### src/rtl/fifo_wr_arbiter_if.sv
// Write-side bundle between NUM_REQ producers, the arbiter and one FIFO write port.
// Latency: n/a (wiring only).
// Backpressure: req_ready per producer, full from the FIFO.
//
// slave  : arbiter view (takes requests and full, drives ready / FIFO write / status)
// master : producer + FIFO view (the opposite directions)
interface fifo_wr_arbiter_if #(
    parameter int NUM_REQ = 4,
    parameter int DATA_W  = 8
);
    localparam int IDX_W = (NUM_REQ > 1) ? $clog2(NUM_REQ) : 1;

    logic [NUM_REQ-1:0]        req_valid;
    logic [NUM_REQ-1:0]        req_last;
    logic [NUM_REQ*DATA_W-1:0] req_data;
    logic [NUM_REQ-1:0]        req_ready;
    logic                      full;
    logic                      wr_en;
    logic [DATA_W-1:0]         wr_data;
    logic [IDX_W-1:0]          grant_id;
    logic                      busy;

    modport slave (
        input  req_valid, req_last, req_data, full,
        output req_ready, wr_en, wr_data, grant_id, busy
    );

    modport master (
        output req_valid, req_last, req_data, full,
        input  req_ready, wr_en, wr_data, grant_id, busy
    );
endinterface

### src/rtl/fifo_wr_arbiter.sv
// Round-robin arbiter sharing one FIFO write port between NUM_REQ producers.
// Latency: one arbitration bubble after IDLE, then one beat per cycle (wr_en combinational).
// Backpressure: full=1 deasserts the owner's ready and stalls the burst; grant is held.
//
// Ports: wr_clk (write clock), wr_rst (async active-low reset),
//        bus.slave: req_valid/req_last/req_data in, req_ready out, full in,
//        wr_en/wr_data out to the FIFO, grant_id/busy status out.
module fifo_wr_arbiter #(
    parameter int NUM_REQ   = 4,
    parameter int DATA_W    = 8,
    parameter int MAX_BURST = 4
) (
    input  logic               wr_clk,
    input  logic               wr_rst,
    fifo_wr_arbiter_if.slave   bus
);
    localparam int IDX_W = (NUM_REQ > 1) ? $clog2(NUM_REQ) : 1;
    localparam int CNT_W = $clog2(MAX_BURST + 1);

    typedef enum logic {
        S_IDLE  = 1'b0,
        S_GRANT = 1'b1
    } state_t;

    state_t             r_state, w_state_nxt;
    logic [IDX_W-1:0]   r_rr_ptr, w_rr_ptr_nxt;
    logic [IDX_W-1:0]   r_owner, w_owner_nxt, w_owner_inc;
    logic [CNT_W-1:0]   r_beat_cnt, w_beat_cnt_nxt;

    logic [2*NUM_REQ-1:0] w_dbl;
    logic [NUM_REQ-1:0]   w_rot;
    logic [IDX_W-1:0]     w_off;
    logic [IDX_W:0]       w_sum;
    logic [IDX_W-1:0]     w_pick;
    logic                 w_pick_vld;

    logic               w_own_valid, w_own_last;
    logic [DATA_W-1:0]  w_own_data;
    logic               w_xfer, w_release;
    logic [NUM_REQ-1:0] w_ready;

    // Rotate the request vector so bit 0 is rr_ptr; the lowest set bit of the
    // rotated vector is the distance from rr_ptr to the winner.
    always_comb begin
        w_dbl      = {bus.req_valid, bus.req_valid} >> r_rr_ptr;
        w_rot      = w_dbl[NUM_REQ-1:0];
        w_off      = '0;
        w_pick_vld = 1'b0;
        for (int k = NUM_REQ - 1; k >= 0; k--) begin
            if (w_rot[k]) begin
                w_off      = IDX_W'(k);
                w_pick_vld = 1'b1;
            end
        end
        w_sum = {1'b0, r_rr_ptr} + {1'b0, w_off};
        if (w_sum >= (IDX_W + 1)'(NUM_REQ)) begin
            w_pick = IDX_W'(w_sum - (IDX_W + 1)'(NUM_REQ));
        end else begin
            w_pick = w_sum[IDX_W-1:0];
        end
    end

    // Owner's lane; non-owner data/last never reach the datapath.
    always_comb begin
        w_own_valid = 1'b0;
        w_own_last  = 1'b0;
        w_own_data  = '0;
        for (int i = 0; i < NUM_REQ; i++) begin
            if (r_owner == IDX_W'(i)) begin
                w_own_valid = bus.req_valid[i];
                w_own_last  = bus.req_last[i];
                w_own_data  = bus.req_data[i*DATA_W +: DATA_W];
            end
        end
    end

    assign w_owner_inc = (r_owner == IDX_W'(NUM_REQ - 1)) ? '0 : r_owner + IDX_W'(1);

    always_ff @(posedge wr_clk or negedge wr_rst) begin
        if (!wr_rst) begin
            r_state    <= S_IDLE;
            r_rr_ptr   <= '0;
            r_owner    <= '0;
            r_beat_cnt <= '0;
        end else begin
            r_state    <= w_state_nxt;
            r_rr_ptr   <= w_rr_ptr_nxt;
            r_owner    <= w_owner_nxt;
            r_beat_cnt <= w_beat_cnt_nxt;
        end
    end

    always_comb begin
        w_state_nxt    = r_state;
        w_rr_ptr_nxt   = r_rr_ptr;
        w_owner_nxt    = r_owner;
        w_beat_cnt_nxt = r_beat_cnt;
        w_xfer         = 1'b0;
        w_release      = 1'b0;
        w_ready        = '0;

        case (r_state)
            S_IDLE: begin
                if (w_pick_vld) begin
                    w_state_nxt    = S_GRANT;
                    w_owner_nxt    = w_pick;
                    w_beat_cnt_nxt = '0;
                end
            end
            S_GRANT: begin
                for (int i = 0; i < NUM_REQ; i++) begin
                    w_ready[i] = (r_owner == IDX_W'(i)) && !bus.full;
                end
                w_xfer = w_own_valid && !bus.full;
                // Last beat, burst cap and owner going idle all collapse into
                // one release so rr_ptr advances exactly once.
                w_release = (w_xfer && (w_own_last || (r_beat_cnt == CNT_W'(MAX_BURST - 1))))
                            || !w_own_valid;
                if (w_xfer && (r_beat_cnt != CNT_W'(MAX_BURST))) begin
                    w_beat_cnt_nxt = r_beat_cnt + CNT_W'(1);
                end
                if (w_release) begin
                    w_state_nxt  = S_IDLE;
                    w_rr_ptr_nxt = w_owner_inc;
                end
            end
            default: w_state_nxt = S_IDLE;
        endcase
    end

    assign bus.req_ready = w_ready;
    assign bus.wr_en     = w_xfer;
    assign bus.wr_data   = w_xfer ? w_own_data : '0;
    assign bus.grant_id  = r_owner;
    assign bus.busy      = (r_state == S_GRANT);

endmodule

### src/flat_wrapper.sv
// flat-port wrapper written by rule: the top's interface ports become plain ports
module fifo_wr_arbiter_flat 
#(
    parameter int NUM_REQ   = 4,
    parameter int DATA_W    = 8,
    parameter int MAX_BURST = 4
)
  (wr_clk, wr_rst, bus_req_valid, bus_req_last, bus_req_data, bus_full, bus_req_ready, bus_wr_en, bus_wr_data, bus_grant_id, bus_busy);
  fifo_wr_arbiter_if #(.NUM_REQ(NUM_REQ), .DATA_W(DATA_W)) bus_i ();
  input  logic wr_clk;
  input  logic wr_rst;
  input wire logic [$bits(bus_i.req_valid)-1:0] bus_req_valid;
  input wire logic [$bits(bus_i.req_last)-1:0] bus_req_last;
  input wire logic [$bits(bus_i.req_data)-1:0] bus_req_data;
  input wire logic [$bits(bus_i.full)-1:0] bus_full;
  output wire logic [$bits(bus_i.req_ready)-1:0] bus_req_ready;
  output wire logic [$bits(bus_i.wr_en)-1:0] bus_wr_en;
  output wire logic [$bits(bus_i.wr_data)-1:0] bus_wr_data;
  output wire logic [$bits(bus_i.grant_id)-1:0] bus_grant_id;
  output wire logic [$bits(bus_i.busy)-1:0] bus_busy;
  assign bus_i.req_valid = bus_req_valid;
  assign bus_i.req_last = bus_req_last;
  assign bus_i.req_data = bus_req_data;
  assign bus_i.full = bus_full;
  assign bus_req_ready = bus_i.req_ready;
  assign bus_wr_en = bus_i.wr_en;
  assign bus_wr_data = bus_i.wr_data;
  assign bus_grant_id = bus_i.grant_id;
  assign bus_busy = bus_i.busy;
  fifo_wr_arbiter #(.NUM_REQ(NUM_REQ), .DATA_W(DATA_W), .MAX_BURST(MAX_BURST)) u_core (.wr_clk(wr_clk), .wr_rst(wr_rst), .bus(bus_i));
endmodule
### config.mk
export PLATFORM = ihp-sg13g2
export DESIGN_NAME = fifo_wr_arbiter_flat
export DESIGN_NICKNAME = d
export VERILOG_FILES = /design/src/rtl/fifo_wr_arbiter_if.sv /design/src/rtl/fifo_wr_arbiter.sv /design/src/flat_wrapper.sv
export SDC_FILE = /design/constraint.sdc
export NUM_CORES = 1
export LEC_CHECK = 0
export ABC_AREA = 1
export CAP_MARGIN = 30
export CORE_AREA = 20 20 83 86
export DETAILED_ROUTE_END_ITERATION = 10
export DIE_AREA = 0 0 103 106
export DONT_BUFFER_PORTS = 1
export MAX_ROUTING_LAYER = Metal4
export PLACE_DENSITY = 0.6
export SYNTH_ARGS = -nofsm -noshare
export SYNTH_HDL_FRONTEND = slang
export SYNTH_SLANG_ARGS = --single-unit
### constraint.sdc
create_clock -name wr_clk -period 0.9 [get_ports wr_clk]
set_input_delay 0.09 -clock wr_clk [delete_from_list [all_inputs] [get_ports wr_clk]]
set_output_delay 0.09 -clock wr_clk [all_outputs]
set_load 0.02 [all_outputs]
# == Word level (Yosys, flattened, before mapping) ==
# Index checks and enable logic that the tools add are counted.
# classes
addsub,4
n_lt_le_gt_ge,1
eq_ne,7
shift,1
muxes,31
n_bitwise,1
reduce_logical,15
# op_table
op,count
$mux W8,5
$mux W1,15
$mux W2,6
$shr A8 B2 Y4,1
$logic_and A1 B1 Y1,7
$mux W3,2
$pmux W3 S2,1
$reduce_and A2 Y1,3
$eq A2 B2 Y1 const B,2
$mux W4,1
$add A2 B2 Y3,1
$add A3 B1 Y3 const B,1
$eq A3 B2 Y1 const B,1
$ge A3 B3 Y1 const B,1
$ne A3 B3 Y1 const B,1
$add A2 B1 Y2 const B,1
$eq A2 B1 Y1 const B,1
$logic_not A1 Y1,2
$logic_not A2 Y1,1
$logic_or A1 B1 Y1,2
$ne A2 B1 Y1 const B,1
$ne A2 B2 Y1 const B,1
$pmux W1 S2,1
$sub A2 B1 Y2 const B,1
$not A1 Y1,1
# totals
reg_bits,8
in_bits,43
out_inout_bits,16
elab_cells,64

# == Longest topological paths before layout ==
# logic_depth
depth_word,10
depth_mapped,12
depth_no_buf,12

# == Least setup slack after synthesis ==
# Ideal clock, no wire load.
# synth_path
path_kind,register to output
startpoint,register u_core.r_owner[1] (netlist: u_core.bus.grant_id[1])
endpoint,output port bus_wr_data[0]
t_arrival_ns,1.004
required_time_ns,0.810
slack_ns,-0.194
stages_incl_launch_ff,9
n_path_buf,0
cell_sequence,dfrbpq_1 > nand2_2 > inv_4 > nand2_1 > nand2_1 > nor2_2 > nor2_2 > inv_1 > a21oi_1
# synth_between
elab_chain_len,8
elab_cells_between_ends,15
classes_between,eq/ne (3); mux (10); reduce/logical (2)
# synth_rtl
item,line_no,source
"start, declared",fifo_wr_arbiter.sv:27,"logic [IDX_W-1:0] r_owner, w_owner_nxt, w_owner_inc;"
"start signal, assigned",fifo_wr_arbiter.sv:88,r_owner <= w_owner_nxt;
$logic_not A2 Y1,fifo_wr_arbiter.sv:69,if (r_owner == IDX_W'(i)) begin
$mux W1 (3 in series),fifo_wr_arbiter.sv:69,
$mux W1 (*),fifo_wr_arbiter.sv:69,
$logic_and A1 B1 Y1 (*),fifo_wr_arbiter.sv:114,w_xfer = w_own_valid && !bus.full;
$mux W1 (*),fifo_wr_arbiter.sv:102,case (r_state)
named net bus_wr_en,flat_wrapper.sv:17,output wire logic [$bits(bus_i.wr_en)-1:0] bus_wr_en;
$mux W8 (*),fifo_wr_arbiter.sv:133,assign bus.wr_data = w_xfer ? w_own_data : '0;
"end, declared",flat_wrapper.sv:18,output wire logic [$bits(bus_i.wr_data)-1:0] bus_wr_data;
# The timed path passes the listed nets; every way through them passes the cells marked *.

# == Worst setup path after layout ==
# layout_path
startpoint,register u_core.r_owner[0] (netlist: u_core.bus.grant_id[0])
endpoint,register u_core.r_beat_cnt[1]
# layout_between
elab_chain_len,9
elab_cells_between_ends,12
classes_between,eq/ne (4); mux (4); reduce/logical (4)
# layout_rtl
item,line_no,source
$logic_not A2 Y1,fifo_wr_arbiter.sv:69,
$mux W1 (3 in series),fifo_wr_arbiter.sv:69,
$mux W1 (*),fifo_wr_arbiter.sv:69,
$logic_and A1 B1 Y1 (*),fifo_wr_arbiter.sv:114,
$logic_and A1 B1 Y1 (*),fifo_wr_arbiter.sv:119,if (w_xfer && (r_beat_cnt != CNT_W'(MAX_BURST))) begin
$ne A2 B2 Y1 (no source line) (*),-,
$reduce_and A2 Y1 (no source line) (*),-,
"end signal, assigned",fifo_wr_arbiter.sv:89,r_beat_cnt <= w_beat_cnt_nxt;
"end, declared",fifo_wr_arbiter.sv:28,"logic [CNT_W-1:0] r_beat_cnt, w_beat_cnt_nxt;"
# Every way passes the cells marked *; elsewhere a longest branch is shown, timed or not.
# A chain may end at the register's enable or synchronous reset.

==> flow_summary_export.csv <==
group,metric,value,unit
status,result_of_the_run,"complete, but fails checks",
status,failing_checks,"negative setup slack",
route,detail_route.vias_per_cell,5.749,
logic_synthesis,mappedNetlistArea,1686,um^2
setup_path,r2r_start,"u_core.bus.grant_id[0]",
route,wl_metal4,83,um
setup_path,crit_start,"u_core.bus.grant_id[0]",
setup_path,critical_path.endpoint_type,"flop",
setup_path,critical_path.max_fanout,4,
setup_path,required,0.94,ns
finish,finish.cell_count_without_fillers,199,
route,drt_drc_violations_left,0,
timing,fin_crit_sh,124.9,%
placement,io_buffer_count,0,
grt,grt_pass1_wl,7.862,mm
finish,num-fill-cells,228,
timing,final_worst_setup_slack,-0.2238,ns
cts,tritoncts,"done",
placement,dp_cells,188,
timing,final-hold-violation-count,0,
cts,numCtsBuffers,3,
timing,fin_worst_skew,0.003083,ns
cts,cts.reportedPaths.clkPinSlew,0.06,ns
floorplan,floorplan.rows,16,
timing,fanout_violations,0,
logic_synthesis,synth-seq-cells,8,
floorplan,die-height,106,um
floorplan,fp.dieArea,10920,um^2
logic_synthesis,synth-xor-area-share,0.8615,%
floorplan,initial_core_util,44.66,%
timing,setup_tns,-3.165,ns
timing,setup_viol_count_final,19,
logic_synthesis,synth.top_cells.by_area,"sg13g2_dfrbpq_1, sg13g2_nand2_1, sg13g2_a22oi_1",
grt,grt_overflow,0,
logic_synthesis,synth_compound_gate_area_share,21.71,%
finish,layout.area.seq,399.2,um^2
timing,worst_slew_margin_rel,92.97,%
setup_path,worst_path_max_delay_cell,"sg13g2_dfrbpq_2",
setup_path,worst-endpoint-arrival,1.16,ns
finish,multiInputGateArea,1236,um^2
timing,layout_min_cycle_time,1.124,ns
floorplan,n_tap_cell,0,
logic_synthesis,synth.yosys.warnings,1,
finish,fraction_of_final_layout_cells_with_drive_strength_greater_than_1,35.68,%
logic_synthesis,yosys-mux-area-fraction,0,%
logic_synthesis,synth_cell_types,23,
timing,final_max_slew_viol_count,0,
power_and_ir_drop,worst_ir_drop_vdd,16.75,mV
placement,place.gp.congestion,0.8583,
grt,grt_antenna_before_repair,0,
setup_path,timing.critical_path.from_type,"flop",
route,route.detailed.wl_per_inst,25.18,um
logic_synthesis,post_synth.cell_area_avg,11.09,um^2
setup_path,crit_path_cell_trace,"inv_4 -> nor2_2 -> nand2_2 -> o21ai_1 -> nor2_2 -> nor2_2 -> buf_1 -> o21ai_1 -> nand2_2 -> nor2_2 -> a21oi_2",
finish,finish.net_count,243,
timing,worst_slew_pin_slew,0.1762,ns
route,drt_first_pass_iters,4,
logic_synthesis,synthCells,152,
cts,clkLatencyLatePin,0.16,ns
route,vias,1144,
timing,fmax,889.8,MHz
cts,cts_sinks,8,
finish,area_delta_synth_final,30.89,%
grt,track_usage,9.218,%
route,metal3RoutedLength,2.359,mm
logic_synthesis,synth_comb_area_leader,"simple AND/OR/NAND/NOR gates",
route,detail_route.wirelength,5.011,mm
logic_synthesis,top_cell_type_s_share_of_synthesized_area,23.26,%
job,max-cap-violations,0,
hold_path,hold_path.class,"in2async",
power_and_ir_drop,p_per_area,1560,nW/um^2
route,drt-metal2-wl,2.568,mm
power_and_ir_drop,leakagePower,110.4,nW
cts,clk_root_buffer_cell,"sg13g2_buf_2",
power_and_ir_drop,total_power,3.443,mW
cts,cts-hold-fix-buffers,0,
route,detailedRoute.firstIterationViolations,71,
logic_synthesis,syn_nets,195,
floorplan,die_width,103,um
finish,diodes,0,
cts,ctsHtreeMaxLevel,1,
floorplan,floorplan.io_pins,59,
floorplan,floorplan.core_area,3774,um^2
setup_path,cpPeakStageDelay,0.24,ns
setup_path,cp_num_buf_inv,2,
logic_synthesis,area_fraction_in_and_or_nand_and_nor_cells_after_synthesis,43.83,%
logic_synthesis,post-synth-top-area-cell,"sg13g2_dfrbpq_1",
placement,post-dp-hpwl,4.182,mm
setup_path,worst_path_dominant_cell_family,"simple AND/OR/NAND/NOR gates",
grt,grt_pass1_vias,1178,
grt,grt_max_degree,9,
setup_path,timing.setup.critical_path_class,"reg2reg",
logic_synthesis,synth_sequential_area_ratio,23.26,%
cts,cts_max_path_buffers,2,
route,ant_nets,0,
setup_path,crit_path_frequent_cell,"sg13g2_nor2_2",
timing,grt_setup_unrepaired,"yes",
## logic make-up (layout without fill, tap and decap cells)
| kind of cell | Yosys count | in the layout |
|---|---|---|
| buf+inv | 19 | 66 |
| xor+xnor | 1 | 1 |
| compound gates | 37 | 37 |
| simple gates | 87 | 87 |
| flops | 8 | 8 |
## where the power goes
| part | total, mW | internal (mW) | switching (mW) |
|---|---|---|---|
| registers | 0.880 | 0.736 | 0.144 |
| logic | 2.40 | 1.01 | 1.38 |
| clock network | 0.167 | 0.0786 | 0.0888 |
## layer usage
metal   global-route usage (%)  vias to the layer above  part of all wire [%]
Metal1                       -                      612                     -
Metal3                   10.70                       22                    47
Metal2                   16.37                      510                    51
Metal4                       0                        0                   1.7
Metal5                       -                        -                     0
## state kept, by name (all words and copies together) (netlist names)
| name | cells |
|---|---|
| u_core.bus.busy | 1 |
| u_core.r_rr_ptr | 2 |
| u_core.bus.grant_id | 2 |
| u_core.r_beat_cnt | 3 |
## final timing paths
check                           slack [ns]  depth (start not counted)                      to
worst max-delay path                 -0.22                         11    u_core.r_beat_cnt[1]
worst min-delay path                  0.02                          0  u_core.bus.grant_id[0]
worst max register to register       -0.22                         11    u_core.r_beat_cnt[1]
worst min register to register        0.33                          1    u_core.r_beat_cnt[0]
max in group asynchronous             0.86                          0    u_core.r_beat_cnt[1]
min in group wr_clk                   0.23                          5         u_core.bus.busy
## area by class of cell
type / count / area share (%)
multi-input cells: 125 / 56.00
inverters: 15 / 5.263
clock buffers: 4 / 1.563
repair buffers: 47 / 19.08
flip-flops and latches: 8 / 18.09
## Yosys cell counts
cell type / n
sg13g2_nand2_1: 40
sg13g2_a22oi_1: 17
sg13g2_nand2_2: 13
sg13g2_nand3_1: 13
sg13g2_a21oi_1: 12
sg13g2_inv_1: 9
sg13g2_nor2_1: 9
sg13g2_dfrbpq_1: 8
sg13g2_o21ai_1: 8
sg13g2_nor2_2: 5
sg13g2_inv_2: 3
sg13g2_buf_8: 2
sg13g2_inv_4: 2
sg13g2_nor2b_1: 2
sg13g2_and2_1: 1
sg13g2_buf_1: 1
sg13g2_buf_2: 1
sg13g2_inv_8: 1
sg13g2_nand2b_1: 1
sg13g2_nand3b_1: 1
sg13g2_nand4_1: 1
sg13g2_nor3_1: 1
sg13g2_xnor2_1: 1
## layout by cell type, fill, tap and decap left out, drive strengths merged
cell and instances:
dfrbpq 8, a21oi 12, nor3 1, buf 51, nand3 13, nor2 14, nand2b 1, o21ai 8
nand3b 1, inv 15, a22oi 17, nand2 53, xnor2 1, and2 1, nand4 1, nor2b 2
## through the flow
| stage | setup WS [ns] | instance area, um^2 | utilization, % | hold WS, ns |
|---|---|---|---|---|
| after floorplan | -0.1156 | 1764 | - | 0.1870 |
| after global placement | -0.1166 | 2005 | 53.13 | 0.1932 |
| after detailed placement | -0.1551 | 2005 | 53.13 | 0.1922 |
| after CTS | -0.2161 | 2199 | 58.27 | 0.01127 |
| after global routing | -0.3204 | 2206 | 58.46 | 0.0001794 |
| final | -0.2238 | 2206 | 58.46 | 0.02082 |
## repair_timing
action | in CTS | in global routing
setup buffers | 9 | 1
gates resized for setup | 20 | 4
endpoints found under the setup margin | 21 | 21
pin swaps | 17 | 3
hold endpoints to repair | 0 | 0
No activity file was read; power rests on OpenSTA's default activity.
